The PDK used here is ASAP7 with modified .lib files: the timing, capacitance and power values were changed, while the .lef, .gds and wire RC files are unchanged. All results below are for the modified .lib, and differ from what the original PDK gives.

<file path="src/rtl/branch_ex.sv">
// Branch/jump execute stage: resolves control transfers, pulses a fetch redirect
// on taken ops and buffers JAL/JALR link results until the CDB grants them.
`ifndef BRANCH_EX_OPCODES
`define BRANCH_EX_OPCODES
`define NOP  6'd0
`define JAL  6'd1
`define JALR 6'd2
`define BEQ  6'd3
`define BNE  6'd4
`define BLT  6'd5
`define BGE  6'd6
`define BLTU 6'd7
`define BGEU 6'd8
`endif

module branch_ex #(
  parameter int DATA_W = 32,
  parameter int ADDR_W = 32,
  parameter int TAG_W  = 4,
  parameter int OP_W   = 6,
  parameter logic [TAG_W-1:0] TAG_FREE = {TAG_W{1'b1}}
) (
  input  logic              clk,
  input  logic              rst,
  input  logic              work_en,
  input  logic [DATA_W-1:0] operand_o,
  input  logic [DATA_W-1:0] operand_t,
  input  logic [DATA_W-1:0] imm,
  input  logic [OP_W-1:0]   op,
  input  logic [ADDR_W-1:0] pc,
  input  logic [TAG_W-1:0]  dest_tag,
  input  logic              flush,
  input  logic              cdb_grant,
  output logic              busy,
  output logic              redirect_en,
  output logic [ADDR_W-1:0] redirect_addr,
  output logic              cdb_req,
  output logic [TAG_W-1:0]  cdb_tag,
  output logic [DATA_W-1:0] cdb_data,
  output logic              overrun
);

  typedef enum logic {EMPTY, PENDING} buf_state_e;

  buf_state_e        state_q, state_d;
  logic [TAG_W-1:0]  cdb_tag_q, cdb_tag_d;
  logic [DATA_W-1:0] cdb_data_q, cdb_data_d;
  logic              redirect_en_q, redirect_en_d;
  logic [ADDR_W-1:0] redirect_addr_q, redirect_addr_d;
  logic              overrun_q, overrun_d;

  logic              valid_op, is_link, taken, accept;
  logic [ADDR_W-1:0] target;

  assign busy = (state_q == PENDING) & ~cdb_grant;

  always_comb begin
    valid_op = (op != `NOP);
    is_link  = (op == `JAL) || (op == `JALR);
    taken    = 1'b0;
    target   = pc + ADDR_W'(imm);
    case (op)
      `JAL:  taken = 1'b1;
      `JALR: begin
        taken  = 1'b1;
        target = ADDR_W'(operand_o + imm) & ~ADDR_W'(1);
      end
      `BEQ:  taken = (operand_o == operand_t);
      `BNE:  taken = (operand_o != operand_t);
      `BLT:  taken = ($signed(operand_o) <  $signed(operand_t));
      `BGE:  taken = ($signed(operand_o) >= $signed(operand_t));
      `BLTU: taken = (operand_o <  operand_t);
      `BGEU: taken = (operand_o >= operand_t);
      default: taken = 1'b0;
    endcase
  end

  // Grant frees the buffer in the same cycle, so a new op may land with no bubble.
  assign accept = work_en & valid_op & ~flush & ~busy;

  always_comb begin
    state_d         = state_q;
    cdb_tag_d       = cdb_tag_q;
    cdb_data_d      = cdb_data_q;
    redirect_en_d   = accept & taken;
    redirect_addr_d = redirect_addr_q;
    overrun_d       = overrun_q | (work_en & valid_op & busy & ~flush);

    if (accept && taken)
      redirect_addr_d = target;

    if (flush) begin
      state_d   = EMPTY;
      cdb_tag_d = TAG_FREE;
    end else if (accept && is_link && dest_tag != TAG_FREE) begin
      state_d    = PENDING;
      cdb_tag_d  = dest_tag;
      cdb_data_d = DATA_W'(pc + ADDR_W'(4));
    end else if (state_q == PENDING && cdb_grant) begin
      state_d   = EMPTY;
      cdb_tag_d = TAG_FREE;
    end
  end

  always_ff @(posedge clk or posedge rst) begin
    if (rst) begin
      state_q         <= EMPTY;
      cdb_tag_q       <= TAG_FREE;
      cdb_data_q      <= '0;
      redirect_en_q   <= 1'b0;
      redirect_addr_q <= '0;
      overrun_q       <= 1'b0;
    end else begin
      state_q         <= state_d;
      cdb_tag_q       <= cdb_tag_d;
      cdb_data_q      <= cdb_data_d;
      redirect_en_q   <= redirect_en_d;
      redirect_addr_q <= redirect_addr_d;
      overrun_q       <= overrun_d;
    end
  end

  assign cdb_req       = (state_q == PENDING);
  assign cdb_tag       = cdb_tag_q;
  assign cdb_data      = cdb_data_q;
  assign redirect_en   = redirect_en_q;
  assign redirect_addr = redirect_addr_q;
  assign overrun       = overrun_q;

endmodule
</file>
<file path="config.mk">
export PLATFORM = asap7
export DESIGN_NAME = branch_ex
export DESIGN_NICKNAME = d
export VERILOG_FILES = /design/src/rtl/branch_ex.sv
export SDC_FILE = /design/constraint.sdc
export NUM_CORES = 1
export LEC_CHECK = 0
export ABC_AREA = 1
export BUFFER_PORTS_ARGS = -buffer_cell BUFx2_ASAP7_75t_R
export CAP_MARGIN = 25
export CORE_MARGIN = 1.5
export CORE_UTILIZATION = 50
export CORNER = TC
export DETAILED_ROUTE_END_ITERATION = 6
export MAX_ROUTING_LAYER = M5
export PLACE_DENSITY_LB_ADDON = 0.12
export SLEW_MARGIN = 5
export SYNTH_ARGS = -nofsm -noshare
export SYNTH_HDL_FRONTEND = slang
export SYNTH_SLANG_ARGS = --single-unit
export TC_NLDM_LIB_FILES = /design/modified/asap7sc7p5t_AO_RVT_TT_nldm_211120.lib /design/modified/asap7sc7p5t_INVBUF_RVT_TT_nldm_220122.lib /design/modified/asap7sc7p5t_OA_RVT_TT_nldm_211120.lib /design/modified/asap7sc7p5t_SIMPLE_RVT_TT_nldm_211120.lib /design/modified/asap7sc7p5t_SEQ_RVT_TT_nldm_220123.lib
</file>
<file path="constraint.sdc">
# times in ps, capacitances in fF
create_clock -name clk -period 200 [get_ports clk]
set_input_delay 10 -clock clk [delete_from_list [all_inputs] [get_ports clk]]
set_output_delay 10 -clock clk [all_outputs]
set_load 1 [all_outputs]
</file>
<file path="asap7_excerpts/config.mk">
# From asap7/config.mk (excerpt)
# The design's config.mk overrides what is set with ?=.
export DONT_USE_CELLS          = *x1p*_ASAP7* *xp*_ASAP7*
export DONT_USE_CELLS          += SDF* ICG*
export IO_PLACER_H             ?= M4
export IO_PLACER_V             ?= M5
export MIN_ROUTING_LAYER       ?= M2
export MIN_CLK_ROUTING_LAYER   ?= M4
export MAX_ROUTING_LAYER       ?= M7
</file>
<file path="asap7_excerpts/tech.lef">
# From asap7/lef/asap7_tech_1x_201209.lef (excerpt)
LAYER M1
  TYPE ROUTING ;
  DIRECTION VERTICAL ;
  PITCH 0.036 ;
  WIDTH 0.018 ;
END M1
LAYER M2
  TYPE ROUTING ;
  DIRECTION HORIZONTAL ;
  WIDTH 0.018 ;
  PITCH 0.045 0.036 ;
END M2
LAYER M3
  TYPE ROUTING ;
  DIRECTION VERTICAL ;
  PITCH 0.036 ;
  WIDTH 0.018 ;
END M3
LAYER M4
  TYPE ROUTING ;
  DIRECTION HORIZONTAL ;
  PITCH 0.048 ;
  WIDTH 0.024 ;
END M4
LAYER M5
  TYPE ROUTING ;
  DIRECTION VERTICAL ;
  PITCH 0.048 ;
  WIDTH 0.024 ;
END M5
LAYER M6
  TYPE ROUTING ;
  DIRECTION HORIZONTAL ;
  PITCH 0.064 ;
  WIDTH 0.032 ;
END M6
LAYER M7
  TYPE ROUTING ;
  DIRECTION VERTICAL ;
  PITCH 0.064 ;
  WIDTH 0.032 ;
  TYPE ROUTING ;
  DIRECTION VERTICAL ;
END M7
# From asap7/lef/asap7sc7p5t_28_R_1x_220121a.lef (excerpt)
SITE asap7sc7p5t
  CLASS CORE ;
  SIZE 0.054 BY 0.270 ;
END asap7sc7p5t
</file>
<file path="asap7_excerpts/setRC.tcl">
# From asap7/setRC.tcl (excerpt)
# kohm/um and fF/um, for estimates until the routed wires are extracted.
set_layer_rc -layer M2 -resistance 4.62311E-02 -capacitance 1.84542E-01
set_layer_rc -layer M3 -resistance 3.63251E-02 -capacitance 1.53955E-01
set_layer_rc -layer M4 -resistance 2.03083E-02 -capacitance 1.89434E-01
set_layer_rc -layer M5 -resistance 1.93005E-02 -capacitance 1.71593E-01
set_layer_rc -layer M6 -resistance 1.18619E-02 -capacitance 1.76146E-01
set_layer_rc -layer M7 -resistance 1.25311E-02 -capacitance 1.47030E-01
set_wire_rc -signal -resistance 3.23151E-02 -capacitance 1.73323E-01
set_wire_rc -clock -resistance 5.13971E-02 -capacitance 1.44549E-01
</file>
<file path="asap7_excerpts/modified/cells.lib">
/* modified .lib (not the original values) */
/* An excerpt, not the whole library; the values are the modified ones that the flow read. Cells:
   for some kinds of gate, the type with the most total area after synthesis of run 1. It also
   covers part of the worst setup path after synthesis of run 1. Some of that path's arcs have their
   delay table, with only the index points near the path's slews and loads. Of an arc's conditions,
   only those that set its delay on the path are kept. The other tables are samples, cut to their
   first index points. Units and nominal conditions, the same in each file, are given once.
   Everything else is left out. */
/* /design/modified/asap7sc7p5t_AO_RVT_TT_nldm_211120.lib (modified) */
library (asap7sc7p5t_AO_RVT_TT_nldm_211120) {
  delay_model : table_lookup;
  capacitive_load_unit (1,ff);
  leakage_power_unit : "1pW";
  time_unit : "1ps";
  voltage_unit : "1V";
  nom_voltage : 0.7;
  lu_table_template (delay_template_7x7_x1) {
    variable_1 : input_net_transition;
    variable_2 : total_output_net_capacitance;
  }
  power_lut_template (power_template_7x7_x1) {
    variable_1 : input_transition_time;
    variable_2 : total_output_net_capacitance;
  }
  cell (AO21x1_ASAP7_75t_R) {
    area : 0.08748;
    leakage_power () {
      value : 126.186;
    }
    pin (Y) {
      direction : output;
      function : "(A1 * A2) + (B)";
      max_capacitance : 46.08;
      timing () {
        related_pin : "A1";
        timing_sense : positive_unate;
        timing_type : combinational;
        cell_rise (delay_template_7x7_x1) {
          index_1 ("5, 10");
          index_2 ("0.72, 1.44, 2.88");
          values ( \
            "10.0971, 12.0789, 15.68", \
            "10.768, 12.7489, 16.3467" \
          );
        }
      }
      internal_power () {
        related_pin : "B";
        when : "(!A1 * !A2)";
        rise_power (power_template_7x7_x1) {
          index_1 ("5, 10");
          index_2 ("0.72, 1.44");
          values ( \
            "0.128361, 0.13351", \
            "0.123078, 0.127936" \
          );
        }
      }
    }
    pin (A1) {
      direction : input;
      capacitance : 0.733953;
      rise_capacitance : 0.733953;
      fall_capacitance : 0.722672;
    }
    pin (A2) {
      direction : input;
      capacitance : 0.752426;
      rise_capacitance : 0.752426;
      fall_capacitance : 0.751885;
    }
    pin (B) {
      direction : input;
      capacitance : 0.753373;
      rise_capacitance : 0.745153;
      fall_capacitance : 0.753373;
    }
  }
}
/* /design/modified/asap7sc7p5t_INVBUF_RVT_TT_nldm_220122.lib (modified) */
library (asap7sc7p5t_INVBUF_RVT_TT_nldm_211120) {
  lu_table_template (delay_template_7x7_x1) {
    variable_1 : input_net_transition;
    variable_2 : total_output_net_capacitance;
  }
  cell (BUFx2_ASAP7_75t_R) {
    area : 0.0729;
    leakage_power () {
      value : 94.1339;
    }
    pin (Y) {
      direction : output;
      function : "A";
      max_capacitance : 92.16;
      timing () {
        related_pin : "A";
        timing_sense : positive_unate;
        timing_type : combinational;
        cell_fall (delay_template_7x7_x1) {
          index_1 ("10, 20, 40");
          index_2 ("5.76, 11.52, 23.04");
          values ( \
            "17.6626, 23.6634, 35.3625", \
            "19.8496, 25.9136, 37.607", \
            "23.9975, 30.0225, 41.6638" \
          );
        }
      }
    }
    pin (A) {
      direction : input;
      capacitance : 0.673192;
      rise_capacitance : 0.673192;
      fall_capacitance : 0.67313;
    }
  }
  cell (INVx1_ASAP7_75t_R) {
    area : 0.04374;
    leakage_power () {
      value : 30.6953;
    }
    pin (Y) {
      direction : output;
      function : "!A";
      max_capacitance : 46.08;
      timing () {
        related_pin : "A";
        timing_sense : negative_unate;
        timing_type : combinational;
        cell_fall (delay_template_7x7_x1) {
          index_1 ("20, 40, 80");
          index_2 ("2.88, 5.76");
          values ( \
            "12.1451, 18.28", \
            "16.2249, 23.1323", \
            "21.9098, 31.114" \
          );
        }
      }
    }
    pin (A) {
      direction : input;
      capacitance : 0.681921;
      rise_capacitance : 0.681921;
      fall_capacitance : 0.681612;
    }
  }
}
/* /design/modified/asap7sc7p5t_OA_RVT_TT_nldm_211120.lib (modified) */
library (asap7sc7p5t_OA_RVT_TT_nldm_211120) {
  lu_table_template (delay_template_7x7_x1) {
    variable_1 : input_net_transition;
    variable_2 : total_output_net_capacitance;
  }
  cell (OA21x2_ASAP7_75t_R) {
    area : 0.10206;
    leakage_power () {
      value : 108.471;
    }
    pin (Y) {
      direction : output;
      function : "(A1 * B) + (A2 * B)";
      max_capacitance : 92.16;
      timing () {
        related_pin : "A1";
        timing_sense : positive_unate;
        timing_type : combinational;
        cell_fall (delay_template_7x7_x1) {
          index_1 ("20, 40");
          index_2 ("2.88, 5.76");
          values ( \
            "30.1797, 35.7553", \
            "34.6635, 40.2789" \
          );
        }
      }
    }
    pin (A1) {
      direction : input;
      capacitance : 0.665621;
      rise_capacitance : 0.656574;
      fall_capacitance : 0.665621;
    }
    pin (A2) {
      direction : input;
      capacitance : 0.701869;
      rise_capacitance : 0.700709;
      fall_capacitance : 0.701869;
    }
    pin (B) {
      direction : input;
      capacitance : 0.687185;
      rise_capacitance : 0.687185;
      fall_capacitance : 0.678133;
    }
  }
  cell (OAI22x1_ASAP7_75t_R) {
    area : 0.1458;
    pin (Y) {
      direction : output;
      function : "(!A1 * !A2) + (!B1 * !B2)";
      max_capacitance : 46.08;
      timing () {
        related_pin : "A2";
        timing_sense : negative_unate;
        timing_type : combinational;
        when : "(!A1 * B1 * !B2)";
        cell_rise (delay_template_7x7_x1) {
          index_1 ("20, 40, 80");
          index_2 ("0.72, 1.44");
          values ( \
            "14.2435, 17.3014", \
            "18.2749, 22.4291", \
            "24.0392, 29.4017" \
          );
        }
      }
    }
    pin (A1) {
      direction : input;
      capacitance : 1.28432;
      rise_capacitance : 1.26506;
      fall_capacitance : 1.28432;
    }
    pin (A2) {
      direction : input;
      capacitance : 1.44984;
      rise_capacitance : 1.44984;
      fall_capacitance : 1.44755;
    }
    pin (B1) {
      direction : input;
      capacitance : 1.1745;
      rise_capacitance : 1.17248;
      fall_capacitance : 1.1745;
    }
    pin (B2) {
      direction : input;
      capacitance : 1.34615;
      rise_capacitance : 1.34615;
      fall_capacitance : 1.32756;
    }
  }
}
/* /design/modified/asap7sc7p5t_SIMPLE_RVT_TT_nldm_211120.lib (modified) */
library (asap7sc7p5t_SIMPLE_RVT_TT_nldm_211120) {
  lu_table_template (delay_template_7x7_x1) {
    variable_1 : input_net_transition;
    variable_2 : total_output_net_capacitance;
  }
  power_lut_template (power_template_7x7_x1) {
    variable_1 : input_transition_time;
    variable_2 : total_output_net_capacitance;
  }
  cell (AND2x2_ASAP7_75t_R) {
    area : 0.08748;
    leakage_power () {
      value : 184.237;
    }
    pin (Y) {
      direction : output;
      function : "(A * B)";
      max_capacitance : 92.16;
      timing () {
        related_pin : "A";
        timing_sense : positive_unate;
        timing_type : combinational;
        cell_rise (delay_template_7x7_x1) {
          index_1 ("5, 10, 20");
          index_2 ("1.44, 2.88");
          values ( \
            "15.5011, 18.3594", \
            "16.4673, 19.3171", \
            "18.3089, 21.1538" \
          );
        }
      }
    }
    pin (A) {
      direction : input;
      capacitance : 0.492993;
      rise_capacitance : 0.492993;
      fall_capacitance : 0.479505;
    }
    pin (B) {
      direction : input;
      capacitance : 0.536848;
      rise_capacitance : 0.536546;
      fall_capacitance : 0.536848;
    }
  }
  cell (MAJx2_ASAP7_75t_R) {
    area : 0.13122;
    leakage_power () {
      value : 230.07;
    }
    pin (Y) {
      direction : output;
      function : "(A * B) + (A * C) + (B * C)";
      max_capacitance : 92.16;
      timing () {
        related_pin : "A";
        timing_sense : positive_unate;
        timing_type : combinational;
        cell_rise (delay_template_7x7_x1) {
          index_1 ("5, 10, 20");
          index_2 ("1.44, 2.88");
          values ( \
            "16.5729, 19.5138", \
            "17.7011, 20.6361", \
            "20.1749, 23.0984" \
          );
        }
      }
    }
    pin (A) {
      direction : input;
      capacitance : 0.711165;
      rise_capacitance : 0.710732;
      fall_capacitance : 0.711165;
    }
    pin (B) {
      direction : input;
      capacitance : 1.34197;
      rise_capacitance : 1.33134;
      fall_capacitance : 1.34197;
    }
    pin (C) {
      direction : input;
      capacitance : 1.14122;
      rise_capacitance : 1.14122;
      fall_capacitance : 1.14023;
    }
  }
  cell (NAND2x1_ASAP7_75t_R) {
    area : 0.08748;
    leakage_power () {
      value : 113.132;
    }
    pin (Y) {
      direction : output;
      function : "(!A) + (!B)";
      max_capacitance : 46.08;
    }
    pin (A) {
      direction : input;
      capacitance : 1.44567;
      rise_capacitance : 1.44567;
      fall_capacitance : 1.3928;
    }
    pin (B) {
      direction : input;
      capacitance : 1.44588;
      rise_capacitance : 1.44371;
      fall_capacitance : 1.44588;
    }
  }
  cell (NAND2x2_ASAP7_75t_R) {
    area : 0.1458;
    pin (Y) {
      direction : output;
      function : "(!A) + (!B)";
      max_capacitance : 92.16;
      timing () {
        related_pin : "B";
        timing_sense : negative_unate;
        timing_type : combinational;
        cell_rise (delay_template_7x7_x1) {
          index_1 ("20, 40");
          index_2 ("5.76, 11.52, 23.04");
          values ( \
            "15.0489, 22.6697, 37.8703", \
            "19.8542, 27.7278, 42.7908" \
          );
        }
      }
    }
    pin (A) {
      direction : input;
      capacitance : 2.80619;
      rise_capacitance : 2.80619;
      fall_capacitance : 2.69741;
    }
    pin (B) {
      direction : input;
      capacitance : 2.9777;
      rise_capacitance : 2.97568;
      fall_capacitance : 2.9777;
    }
  }
  cell (NOR2x1_ASAP7_75t_R) {
    area : 0.08748;
    leakage_power () {
      value : 98.4754;
    }
    pin (Y) {
      direction : output;
      function : "(!A * !B)";
      max_capacitance : 46.08;
      timing () {
        related_pin : "A";
        timing_sense : negative_unate;
        timing_type : combinational;
        cell_rise (delay_template_7x7_x1) {
          index_1 ("5, 10");
          index_2 ("0.72, 1.44, 2.88");
          values ( \
            "5.50771, 7.17269, 10.4527", \
            "6.40001, 8.07812, 11.3752" \
          );
        }
      }
      internal_power () {
        related_pin : "B";
        rise_power (power_template_7x7_x1) {
          index_1 ("5, 10, 20");
          index_2 ("0.72, 1.44");
          values ( \
            "0.207554, 0.211621", \
            "0.200973, 0.207232", \
            "0.196455, 0.199791" \
          );
        }
      }
    }
    pin (A) {
      direction : input;
      capacitance : 1.33181;
      rise_capacitance : 1.28178;
      fall_capacitance : 1.33181;
    }
    pin (B) {
      direction : input;
      capacitance : 1.35285;
      rise_capacitance : 1.35285;
      fall_capacitance : 1.34956;
    }
  }
  cell (OR3x1_ASAP7_75t_R) {
    area : 0.08748;
    leakage_power () {
      value : 107.677;
    }
    pin (Y) {
      direction : output;
      function : "(A) + (B) + (C)";
      max_capacitance : 46.08;
      timing () {
        related_pin : "A";
        timing_sense : positive_unate;
        timing_type : combinational;
        cell_rise (delay_template_7x7_x1) {
          index_1 ("5, 10");
          index_2 ("0.72, 1.44, 2.88");
          values ( \
            "7.58368, 9.32805, 12.643", \
            "8.53883, 10.2799, 13.6001" \
          );
        }
      }
    }
    pin (A) {
      direction : input;
      capacitance : 0.828113;
      rise_capacitance : 0.828113;
      fall_capacitance : 0.825177;
    }
    pin (B) {
      direction : input;
      capacitance : 0.774287;
      rise_capacitance : 0.75844;
      fall_capacitance : 0.774287;
    }
    pin (C) {
      direction : input;
      capacitance : 0.774687;
      rise_capacitance : 0.757362;
      fall_capacitance : 0.774687;
    }
  }
  cell (TIEHIx1_ASAP7_75t_R) {
    area : 0.04374;
    leakage_power () {
      value : 0.692698;
    }
    pin (H) {
      direction : output;
      function : "1";
    }
  }
  cell (XOR2x2_ASAP7_75t_R) {
    area : 0.16038;
    leakage_power () {
      value : 208.187;
    }
    pin (Y) {
      direction : output;
      function : "(A * !B) + (!A * B)";
      max_capacitance : 92.16;
      timing () {
        related_pin : "A";
        timing_sense : positive_unate;
        timing_type : combinational;
        when : "!B";
        cell_rise (delay_template_7x7_x1) {
          index_1 ("5, 10");
          index_2 ("1.44, 2.88, 5.76");
          values ( \
            "20.8296, 24.3622, 30.4165", \
            "21.9204, 25.4506, 31.5048" \
          );
        }
      }
    }
    pin (A) {
      direction : input;
      capacitance : 1.17867;
      rise_capacitance : 1.07411;
      fall_capacitance : 1.17867;
    }
    pin (B) {
      direction : input;
      capacitance : 1.2442;
      rise_capacitance : 1.2442;
      fall_capacitance : 1.23435;
    }
  }
}
/* /design/modified/asap7sc7p5t_SEQ_RVT_TT_nldm_220123.lib (modified) */
library (asap7sc7p5t_SEQ_RVT_TT_nldm_220123) {
  lu_table_template (delay_template_7x7) {
    variable_1 : input_net_transition;
    variable_2 : total_output_net_capacitance;
  }
  power_lut_template (passive_power_template_7x1) {
    variable_1 : input_transition_time;
  }
  cell (DFFASRHQNx1_ASAP7_75t_R) {
    area : 0.37908;
    leakage_power () {
      value : 233.73;
    }
    pin (QN) {
      direction : output;
      function : "IQN";
      max_capacitance : 46.08;
      timing () {
        related_pin : "CLK";
        timing_sense : non_unate;
        timing_type : rising_edge;
        cell_fall (delay_template_7x7) {
          index_1 ("5, 10, 20");
          index_2 ("1.44, 2.88, 5.76");
          values ( \
            "53.4824, 61.8388, 74.1937", \
            "55.0693, 63.4298, 75.7845", \
            "58.1595, 66.5217, 78.8787" \
          );
        }
      }
    }
    pin (CLK) {
      direction : input;
      capacitance : 0.546221;
      rise_capacitance : 0.546221;
      fall_capacitance : 0.544093;
      internal_power () {
        when : "(!D * !RESETN * !SETN * !QN)";
        rise_power (passive_power_template_7x1) {
          index_1 ("5, 10, 20");
          values ( \
            "0.368479, 0.364469, 0.357735" \
          );
        }
      }
    }
    pin (D) {
      direction : input;
      capacitance : 0.662781;
      rise_capacitance : 0.662781;
      fall_capacitance : 0.659331;
    }
    pin (RESETN) {
      direction : input;
      capacitance : 0.872952;
      rise_capacitance : 0.872952;
      fall_capacitance : 0.870042;
    }
    pin (SETN) {
      direction : input;
      capacitance : 1.27375;
      rise_capacitance : 1.27114;
      fall_capacitance : 1.27375;
    }
    ff (IQN,IQNN) {
      clear : "!SETN";
      clocked_on : "CLK";
      next_state : "!D";
      preset : "!RESETN";
    }
  }
}
</file>
The following results are with the modified .lib, not the original.
* Cells and area after synthesis of run 1, for the excerpt's cell types
Instances and area:
- NOR2x1 | number 312, area 27.294 um2
- DFFASRHQNx1 | number 71, area 26.915 um2
- AO21x1 | number 183, area 16.009 um2
- INVx1 | number 261, area 11.416 um2
- NAND2x1 | number 99, area 8.661 um2
- XOR2x2 | number 29, area 4.651 um2
- AND2x2 | number 53, area 4.636 um2
- OR3x1 | number 35, area 3.062 um2
- OA21x2 | number 22, area 2.245 um2
- BUFx2 | number 13, area 0.948 um2
- MAJx2 | number 5, area 0.656 um2
- NAND2x2 | number 2, area 0.292 um2
- OAI22x1 | number 2, area 0.292 um2
- TIEHIx1 | number 1, area 0.044 um2
- types not in the excerpt (33) | number 336, area 40.547 um2
- all cells | number 1424, area 147.666 um2

* Cell delays on the worst setup path before layout of run 1
Ideal clock, no wire load.
Start of the path: path type register to register, clock arrival at the launching flip-flop 0.0 ps
Arcs:
- DFFASRHQNx1 | timing arc CLK -> QN, transitions rise -> fall, slew at the input 0.0 ps, load 3.26 fF, cell delay 61.9 ps, arrival at the output 61.9 ps
- OA21x2 | timing arc A1 -> Y, transitions fall -> fall, slew at the input 37.4 ps, load 4.86 fF, cell delay 37.9 ps, arrival at the output 99.8 ps
- NAND2x2 | timing arc B -> Y, transitions fall -> rise, slew at the input 22.3 ps, load 7.75 fF, cell delay 18.2 ps, arrival at the output 118.1 ps
- INVx1 | timing arc A -> Y, transitions rise -> fall, slew at the input 27.8 ps, load 3.85 fF, cell delay 15.9 ps, arrival at the output 134.0 ps
- BUFx2 | timing arc A -> Y, transitions fall -> fall, slew at the input 20.3 ps, load 7.75 fF, cell delay 22.0 ps, arrival at the output 156.0 ps
- BUFx3 | timing arc A -> Y, transitions fall -> fall, slew at the input 18.7 ps, load 12.66 fF, cell delay 21.9 ps, arrival at the output 177.9 ps
- OAI22x1 | timing arc A2 -> Y, transitions fall -> rise, slew at the input 20.2 ps, load 0.66 fF, cell delay 14.0 ps, arrival at the output 191.9 ps
End of the path: arrival 191.9 ps, data required time 174.6 ps, slack -17.3 ps

The following results are with the modified .lib, not the original.
==> results of run 1 <==
[how the worst min path moves through the flow]
stage          cells after the start          endpoint   startpoint
3_3_place_gp                       3        cdb_tag[2]  dest_tag[2]
5_1_grt                            4       cdb_data[0]        pc[0]
6_report                           4       cdb_data[0]        pc[0]
2_1_floorplan                      2        cdb_tag[2]  dest_tag[2]
3_5_place_dp                       3        cdb_tag[2]  dest_tag[2]
4_1_cts                            4  redirect_addr[1]       imm[1]
[cell type report]
type,count,area [um2]
Tie cell,71,3.11
Inverter,281,12.8
Clock buffer,13,1.65
Multi-Input combinational cell,1050,107
Fill cell,1713,84.3
Clock inverter,3,0.277
Tap cell,126,3.67
Sequential cell,71,26.9
Timing Repair Buffer,619,52.6
[what timing repair did]
action / CTS / global route
gates resized for setup: 1 / 4
endpoints found under the hold margin: 47 / 0
setup buffers: 1 / 7
hold buffers: 45 / 0
setup endpoints to repair: 27 / 16
pin swaps: 1 / 13
[through the flow]
step	power, mW	utilization, %	instances	TNS (ps)	instance area (um2)
floorplan	1.82	-	1494	-71.1	152
global placement	2.34	69.0	2166	-1201	202
detailed placement	2.35	69.0	2166	-1278	202
CTS	2.72	70.8	2228	0	207
global route	2.81	71.1	2234	-7.99	208
finish	2.71	71.1	2234	-0.291	208
[power breakdown]
group / switching [mW] / internal (mW)
sequential: 0.0381 / 0.708
combinational: 0.852 / 0.761
clock: 0.187 / 0.163
[registers in the layout, summed over array words and instances (netlist names)]
register and cells:
cdb_tag 4, cdb_req 1, overrun 1, cdb_data 32, redirect_addr 32, redirect_en 1
[cells by family after synthesis]
| kind of cell | count (synthesis) | share of synthesized area [%] |
|---|---|---|
| xor+xnor | 55 | 6.03 |
| simple gates | 610 | 38.0 |
| other cells | 1 | 0.0296 |
| flops | 71 | 18.2 |
| buf+inv | 302 | 10.1 |
| fa+ha+maj | 7 | 0.721 |
| compound gates | 378 | 26.9 |
[per-layer routing]
| metal | GRT usage (%) | up-vias | share of wire (%) |
|---|---|---|---|
| M1 | - | 5807 | - |
| M2 | 29.5 | 7364 | 39 |
| M3 | 22.0 | 860 | 43 |
| M4 | 3.42 | 146 | 12 |
| M5 | 3.83 | 0 | 5.2 |
| M6 | - | 0 | 0 |
| M7 | - | - | 0 |
[worst min-delay path: cells and delay by family]
| family | cells | cell delay, ps |
|---|---|---|
| compound gates | 1 | 10 |
| buf+inv | 2 | 24 |
| simple gates | 1 | 12 |
[cell usage in the layout, fill, tap and decap left out, types with 3 or more instances in the layout]
| cell | n |
|---|---|
| AND3x1 | 18 |
| AND4x1 | 4 |
| INVx3 | 6 |
| INVx1 | 255 |
| OAI21x1 | 12 |
| AOI22x1 | 12 |
| BUFx2 | 258 |
| BUFx3 | 329 |
| BUFx4 | 9 |
| OR4x1 | 13 |
| NAND2x1 | 95 |
| OR2x2 | 32 |
| AND2x2 | 52 |
| OR3x1 | 35 |
| AO22x1 | 3 |
| BUFx8 | 3 |
| XOR2x2 | 29 |
| DFFASRHQNx1 | 71 |
| AND2x4 | 5 |
| OA211x2 | 4 |
| XNOR2x2 | 20 |
| AOI21x1 | 114 |
| NAND2x2 | 6 |
| AO21x1 | 178 |
| MAJx2 | 5 |
| INVx2 | 20 |
| OA22x2 | 7 |
| TIEHIx1 | 71 |
| NOR2x1 | 301 |
| AO221x1 | 11 |
| AO32x1 | 3 |
| OA21x2 | 22 |
| OR3x2 | 3 |
| NOR3x1 | 4 |
| NAND3x1 | 3 |
| XNOR2x1 | 5 |
| OR5x1 | 5 |
| BUFx6f | 29 |
| AO21x2 | 5 |
| NOR2x2 | 31 |
==> key figures, run 1 <==
Floorplanning
  – Core Region: a little under 300 um2
  – Initial Util: 50.6%
  – I/O Pins: 215
  – Die ar.: 407 um2
  – Die Wd: 20.2 um
  – Chip height: 20.2 um
  – Row count: 63

Drt
  – M4 routed WL: 507 um
  – DRC violations left: 0
  – DR vias/cell: 6.35
  – Vias post-DR: 14200
  – Detailed Route WL: slightly above 4000 um
  – Wire per inst: 1.82 um
  – Drt pass-1 iters: 4
  – Detail Route Antenna Nets: 0
  – Iter 0 DRT Violations: 253
  – M3 wire length: 1750 um
  – DRT M2 WL: approximately 1600 um

Yosys
  – Yosys top cell area share: a little under a fifth
  – Seq/Total Area, Yosys: 18.2%
  – Count leader, synth: NOR2x1
  – Syn. warnings: 1
  – Count of cell types in the netlist: 47
  – Synthesized area: 148 um2
  – Synth area leaders: NOR2x1 (18%), DFFASRHQNx1 (18%), AO21x1 (11%)
  – Synth Flop Type: DFFASRHQNx1
  – Commonest cells in the synthesized netlist: NOR2x1 (312), INVx1 (261), AO21x1 (183)
  – FF+latch count, synth: 71
  – Cells after Synth: 1424
  – Syn Area/Cell: around 0.10 um2
  – Synth area leader: NOR2x1
  – FFs w/ async S/R, synth: between 90% and 100%

Worst hold path
  – HP Class: primary input to flip-flop

Critical path
  – Critical path capture point type: flip-flop
  – Worst R2R Start: cdb_req
  – R2R setup slack: -0.3 ps
  – Crit-path slowest cell: DFFASRHQNx1
  – Reg-to-reg endpoint: cdb_data[12]
  – Crit. Startpoint: cdb_req
  – CP cell instances: OA21x2, NAND2x2, BUFx6f, BUFx12f, OR3x1, OA211x2
  – Worst r2r path cells: 6
  – Buffers & Inverters on Critical Path: 2
  – Crit Path Class: flip-flop to flip-flop
  – CP Data Required Time: 226 ps
  – CP peak stage delay: between 50 and 60 ps
  – Worst path depth: 6
  – Worst setup SP type: flip-flop
  – Maximum fanout along the worst path: 16
  – Arr. time, crit path: 226 ps
  – Cell family with most CP delay: compound AO/OA/AOI/OAI gates
  – Setup crit end: cdb_data[12]

Placement
  – RD Place Congestion: 0.704
  – Hpwl dp: 3620 um
  – Worst slack at placement: -36.9 ps
  – Port-buffer cells: 214

Power and ir drop
  – LEAKAGE: approximately 150 nW
  – Max rail drop VDD: 5.22 mV
  – Pwr/cell area: 13000 nW/um2

STA
  – Period utilisation layout: 100%
  – Max Slew Vio Count: 0
  – Endpoints failing setup: 1
  – Max Clk Rate: approximately 5 GHz
  – Hold WS: 0.325 ps
  – PnR worst setup slack: -0.291 ps
  – Worst slew margin: 59.4%
  – RSZ-0062 raised after global routing: true
  – Crit path time final: 200 ps
  – Skew final: ~2.6 ps
  – Worst Tran Pin Value: 130 ps
  – Endpoints failing hold: 0

Clock network
  – Root buffer cell: BUFx4
  – CTS clk-pin slew, worst paths: about 17 ps
  – CTS tree: done
  – Sink Count: a little over 70
  – Worst skew pair latency: approximately 41 ps
  – Clk buf depth: 2
  – Htree depth: 3
  – Cts bufs inserted: 9

Status
  – Outcome: finished with violations
  – Failing checks: negative setup slack

Global route
  – Grt total ovfl: 0
  – Vias in the first global route: approximately 13000
  – Largest net degree at the start of global routing: 32
  – First-pass GRT wire length: 6360 um
  – All-layer global routing usage: 15.6%

Final layout
  – Antenna cells: 0
  – Share of cells above drive strength 1: 42.1%
  – Layout overhead on the synthesized area: 40.7%
  – Final nets: 2248

Job
  – # Max-Cap Violations: 0
Power figures use the tool's default switching activity.
==> inputs of run 2 (changes only) <==
--- a/config.mk
+++ b/config.mk
@@ -13,7 +13,7 @@
 export CORNER = TC
 export DETAILED_ROUTE_END_ITERATION = 6
 export MAX_ROUTING_LAYER = M5
-export PLACE_DENSITY_LB_ADDON = 0.12
+export PLACE_DENSITY = 0.83
 export SLEW_MARGIN = 5
 export SYNTH_ARGS = -nofsm -noshare
 export SYNTH_HDL_FRONTEND = slang
The following results are with the modified .lib, not the original.
==> run 2 against run 1 <==
Against the previous run:
- the run now ends clean
- sequential power is essentially flat
- first-iteration DRC count grew 2.8%
- global-route usage grew 0.62 points
- critical path depth grew 12
- clock-buffer cell count is the same
- largest cell class unchanged
- routed wire length grew 4.8%
- clock skew shrank 0.16 ps
- utilization is the same
- sequential share of layout area is the same
- total power shrank 0.78%
- maximum frequency grew 0.21%
==> key figures, run 2 (same netlist as run 1, synthesis figures left out) <==
Global route
  – Grt total ovfl: 0
  – Vias in the first global route: 13800
  – All-layer global routing usage: 16.2%
  – Largest net degree at the start of global routing: 34
  – First-pass GRT wire length: 6600 um

Drt
  – Wire per inst: 1.91 um
  – DRT M2 WL: 1410 um
  – M4 routed WL: 558 um
  – Detailed Route WL: 4270 um
  – Drt pass-1 iters: 4
  – DR vias/cell: around 6.5
  – DRC violations left: 0
  – Vias post-DR: 14600
  – Iter 0 DRT Violations: 260
  – M3 wire length: around 2000 um
  – Detail Route Antenna Nets: 0

Critical path
  – Arr. time, crit path: 224 ps
  – CP Data Required Time: between 200 and 250 ps
  – Maximum fanout along the worst path: 11
  – Crit Path Class: primary input to flip-flop
  – Reg-to-reg endpoint: redirect_addr[13]
  – Crit. Startpoint: operand_o[26]
  – Worst r2r path cells: 8
  – R2R setup slack: 3 ps
  – Worst R2R Start: cdb_req
  – Critical path capture point type: flip-flop
  – Worst setup SP type: primary input

Floorplanning
  – Row count: 63
  – Initial Util: 50.6%
  – I/O Pins: 215
  – Core Region: ~290 um2
  – Die Wd: 20.2 um
  – Die ar.: 407 um2
  – Chip height: 20.2 um

Placement
  – Hpwl dp: 3700 um
  – RD Place Congestion: 0.728
  – Port-buffer cells: ~210
  – Post-Place Cells: 2167

STA
  – Worst slew margin: 74.3%
  – Period utilisation layout: 99.9%
  – Worst Tran Pin Value: 82.3 ps
  – RSZ-0062 raised after global routing: true
  – Skew final: 2.40 ps
  – Max Slew Vio Count: 0
  – Max Clk Rate: 5.00 GHz
  – Setup TNS: 0 ps
  – Crit path time final: 200 ps
  – Endpoints failing setup: 0
  – Endpoints failing hold: 0

Clock network
  – Worst skew pair latency: 41 ps
  – CTS tree: done
  – Cts bufs inserted: 9
  – Sink Count: 71
  – Clk buf depth: 2
  – Htree depth: 3
  – Root buffer cell: BUFx4
  – CTS clk-pin slew, worst paths: roughly 17 ps

Final layout
  – Register area: 26.9 um2
  – Antenna cells: 0
  – Layout overhead on the synthesized area: 40.7%
  – Share of cells above drive strength 1: 42.2%
  – Finished Layout Cells: about 2200
  – Final nets: 2253
  – Commonest non-fill, non-tap cell in the layout: BUFx3
  – Area occupied by multi-input gates: 107 um2
  – Commonest cells after routing, fill and taps aside: BUFx3 (338), NOR2x1 (301), BUFx2 (256)
  – Fill cells: 1425

Status
  – Outcome: complete, no violations

Power and ir drop
  – LEAKAGE: 148 nW
  – Pwr/cell area: between 10000 and 15000 nW/um2
  – Max rail drop VDD: 5.32 mV

Job
  – # Max-Cap Violations: 0

Worst hold path
  – HP Class: primary input to async pin
-- run 2: area by class of cell --
type	instances	area share, %
clock inverters	2	0.0772
multi-input cells	1050	51.4
repair buffers	624	25.4
well taps	126	1.77
tie cells	71	1.49
flip-flops and latches	71	13.0
inverters	281	6.15
clock buffers	13	0.744
-- run 2: worst max path at each step --
stage	to	cells after the start
detailed placement	redirect_addr[25]	17
global route	redirect_addr[13]	20
global placement	redirect_addr[30]	17
finish	redirect_addr[21]	18
floorplan	redirect_addr[26]	13
CTS	cdb_data[15]	5
-- run 2: report_power, final --
group | total, mW | internal (mW) | switching, mW
sequential | 0.747 | 0.709 | 0.0379
clock | 0.320 | 0.147 | 0.173
combinational | 1.62 | 0.760 | 0.860
total | 2.69 | 1.62 | 1.07
-- run 2: repair_timing --
item,4_1_cts,5_1_grt
hold buffers,42,0
setup buffers,1,12
cloned,0,2
pin swaps,1,13
endpoints found under the hold margin,32,0
endpoints found under the setup margin,1,24
resized for setup,0,10
-- run 2: through the flow --
| stage | setup slack (ps) | power [mW] | area, um2 | hold WS, ps | util [%] |
|---|---|---|---|---|---|
| after detailed placement | -40.0 | 2.36 | 201 | 18.4 | 69.0 |
| after global placement | -36.0 | 2.33 | 201 | 17.7 | 69.0 |
| after global routing | -2.65 | 2.78 | 208 | 1.26 | 71.1 |
| after floorplan | -9.67 | 1.82 | 152 | 12.0 | - |
| final | 0.124 | 2.69 | 208 | 0.749 | 71.1 |
| after CTS | 0.713 | 2.69 | 206 | 0.944 | 70.6 |
-- run 2: per-layer routing --
metal  track usage, %  up-vias  part of all wire [%]
M3               25.0     1024                    47
M1                  -     5818                     -
M4               3.69      220                    13
M6                  -        0                     0
M2               26.9     7491                    33
M7                  -        -                     0
M5               5.24        0                   7.1
-- run 2: critical path, stage by stage --
cell,delay (ps)
BUFx2,14
INVx3,6
NOR2x1,9
NOR2x1,11
AND2x4,19
NAND2x2,8
NOR3x1,12
INVx1,8
AO21x1,15
NAND2x1,14
NOR2x1,9
NOR2x1,9
NOR3x1,8
AOI21x1,13
BUFx6f,13
BUFx5,21
NOR2x1,10
AOI21x1,7
==> inputs of run 3 (changes only) <==
==> constraint.sdc (replaced) <==
# times in ps, capacitances in fF
create_clock -name clk -period 170 [get_ports clk]
set_input_delay 8.5 -clock clk [delete_from_list [all_inputs] [get_ports clk]]
set_output_delay 8.5 -clock clk [all_outputs]
set_load 1 [all_outputs]
The following results are with the modified .lib, not the original.
==> run 3 against run 2 <==
Against the previous run:
- the run now ends with negative setup slack unresolved
- combinational power grew 24%
- clock power grew 24%
- utilization grew 3.6 points
- routed wire length grew 14%
- register-to-register slack lost 24 ps
- critical path type unchanged
- critical endpoint is now redirect_addr[28]
- largest cell class unchanged
- largest power group unchanged
- highest routed layer unchanged
==> key figures, run 3 (same netlist as run 1, synthesis figures left out) <==
Final layout
  – Antenna cells: 0
  – Finished Layout Cells: about 2300
  – Final nets: roughly 2300
  – Layout overhead on the synthesized area: 47.8%
  – Commonest non-fill, non-tap cell in the layout: BUFx3
  – Commonest cells after routing, fill and taps aside: BUFx3 (402), NOR2x1 (287), INVx1 (235)
  – Share of cells above drive strength 1: between 40 and 50%

Critical path
  – R2R setup slack: -21 ps
  – Arr. time, crit path: 219 ps
  – Setup crit end: redirect_addr[28]
  – CP Data Required Time: a little under 200 ps
  – Reg-to-reg endpoint: cdb_data[12]
  – Worst R2R Start: cdb_req
  – Critical path capture point type: flip-flop
  – Worst setup SP type: primary input
  – Worst r2r path cells: 5
  – Crit. Startpoint: operand_t[26]
  – Crit Path Class: primary input to flip-flop
  – Maximum fanout along the worst path: 8

Worst hold path
  – HP Class: primary input to flip-flop

STA
  – RSZ-0062 raised after global routing: true
  – Worst Tran Pin Value: between 90 and 100 ps
  – Max Clk Rate: 5.15 GHz
  – Max Slew Vio Count: 0
  – Setup TNS: -1149 ps
  – Endpoints failing setup: 69
  – Worst slew margin: 70.9%
  – Skew final: 2.42 ps
  – Endpoints failing hold: 0
  – Crit path time final: 194 ps
  – Period utilisation layout: 114%
  – PnR worst setup slack: -24.3 ps

Drt
  – Vias post-DR: between 15000 and 20000
  – Drt pass-1 iters: 5
  – Iter 0 DRT Violations: ~260
  – DRC violations left: 0
  – Detail Route Antenna Nets: 0
  – DR vias/cell: 6.69
  – Detailed Route WL: 4880 um
  – Wire per inst: approximately 2.1 um

Clock network
  – Htree depth: 3
  – CTS tree: done
  – CTS clk-pin slew, worst paths: 16 ps
  – Root buffer cell: BUFx4
  – Sink Count: 71
  – Worst skew pair latency: about 41 ps
  – Clk buf depth: 2
  – Cts bufs inserted: 9

Job
  – # Max-Cap Violations: 0

Floorplanning
  – Row count: 63
  – Die ar.: 407 um2
  – Core Region: 292 um2
  – Chip height: 20.2 um
  – I/O Pins: 215
  – Initial Util: 50.6%
  – Die Wd: 20.2 um

Status
  – Failing checks: negative setup slack
  – Outcome: finished with violations

Global route
  – Vias in the first global route: about 15000
  – All-layer global routing usage: 18.0%
  – Largest net degree at the start of global routing: 36
  – Grt total ovfl: 0
  – First-pass GRT wire length: around 7300 um

Power and ir drop
  – Max rail drop VDD: 6.27 mV
  – LEAKAGE: about 160 nW
  – Pwr/cell area: 15000 nW/um2
  – Total power: 3.28 mW

Placement
  – Port-buffer cells: 214
  – Hpwl dp: 3780 um
  – Post-Place Cells: 2226
  – RD Place Congestion: 0.731
-- run 3: changes by cell type in the layout (fill, tap and decap cells not counted), moves of 4 or more --
cell | before | now
BUFx3 | 338 | 402
INVx2 | 20 | 33
NOR2x2 | 31 | 45
BUFx2 | 256 | 234
BUFx6f | 26 | 32
NOR2x1 | 301 | 287
INVx1 | 255 | 235
INVx4 | 1 | 5
BUFx12f | 0 | 16
-- run 3: worst min-delay path by stage --
| stage | endpoint | start | cells past startpoint |
|---|---|---|---|
| after CTS | cdb_req | cdb_grant | 5 |
| after global placement | cdb_data[27] | rst | 2 |
| after floorplan | cdb_tag[2] | dest_tag[2] | 2 |
| after detailed placement | cdb_data[27] | rst | 2 |
| after global routing | cdb_data[8] | pc[8] | 5 |
| final | cdb_data[28] | pc[28] | 5 |
-- run 3: cell type report --
cell class              count  area (um2)
clock inverters             3       0.277
fillers                  1181        73.8
tie cells                  71        3.11
repair buffers            686        61.4
flip-flops and latches     71        26.9
multi-input cells        1050         108
clock buffers              13        1.57
well taps                 126        3.67
inverters                 281        13.4
repair inverters            1      0.0875
-- run 3: critical path: stages --
cell     delay [ps]
BUFx4f           10
INVx2             5
NOR2x1            7
NOR2x1            9
BUFx3            12
AO21x1           14
AOI21x1          10
NOR2x1            8
OR4x1            24
NOR2x1            8
AOI21x1           9
OR2x2            15
NAND2x1          10
AOI21x1          11
BUFx6f           17
BUFx12f          15
BUFx12f          11
AOI21x1           7
-- run 3: report_power, final --
part,internal (mW),switching [mW]
clock network,0.183,0.213
logic,0.948,1.06
registers,0.833,0.0463
total,1.96,1.32
-- run 3: layer usage --
metal  global-route usage, %  wire length, um
M7                         -                0
M6                         -                0
M5                      6.20              333
M4                      3.80              670
M3                      28.7             2410
M2                      28.6             1470
-- run 3: what timing repair did --
action | 4_1_cts | 5_1_grt
endpoints found under the setup margin | 64 | 66
hold endpoints to repair | 92 | 0
resized for setup | 73 | 37
gates cloned | 0 | 1
setup buffers | 10 | 7
pin swaps | 40 | 43
hold buffers | 42 | 0
-- run 3: through the flow --
| step | instance area (um2) | util, % | hold slack, ps | setup slack (ps) |
|---|---|---|---|---|
| 6_report | 218 | 74.7 | 3.04 | -24.3 |
| 5_1_grt | 218 | 74.7 | 1.67 | -25.3 |
| 4_1_cts | 216 | 74.0 | 0.231 | -16.6 |
| 3_5_place_dp | 208 | 71.0 | 10.9 | -66.8 |
| 3_3_place_gp | 208 | 71.0 | 11.0 | -62.3 |
| 2_1_floorplan | 154 | - | 10.5 | -37.9 |
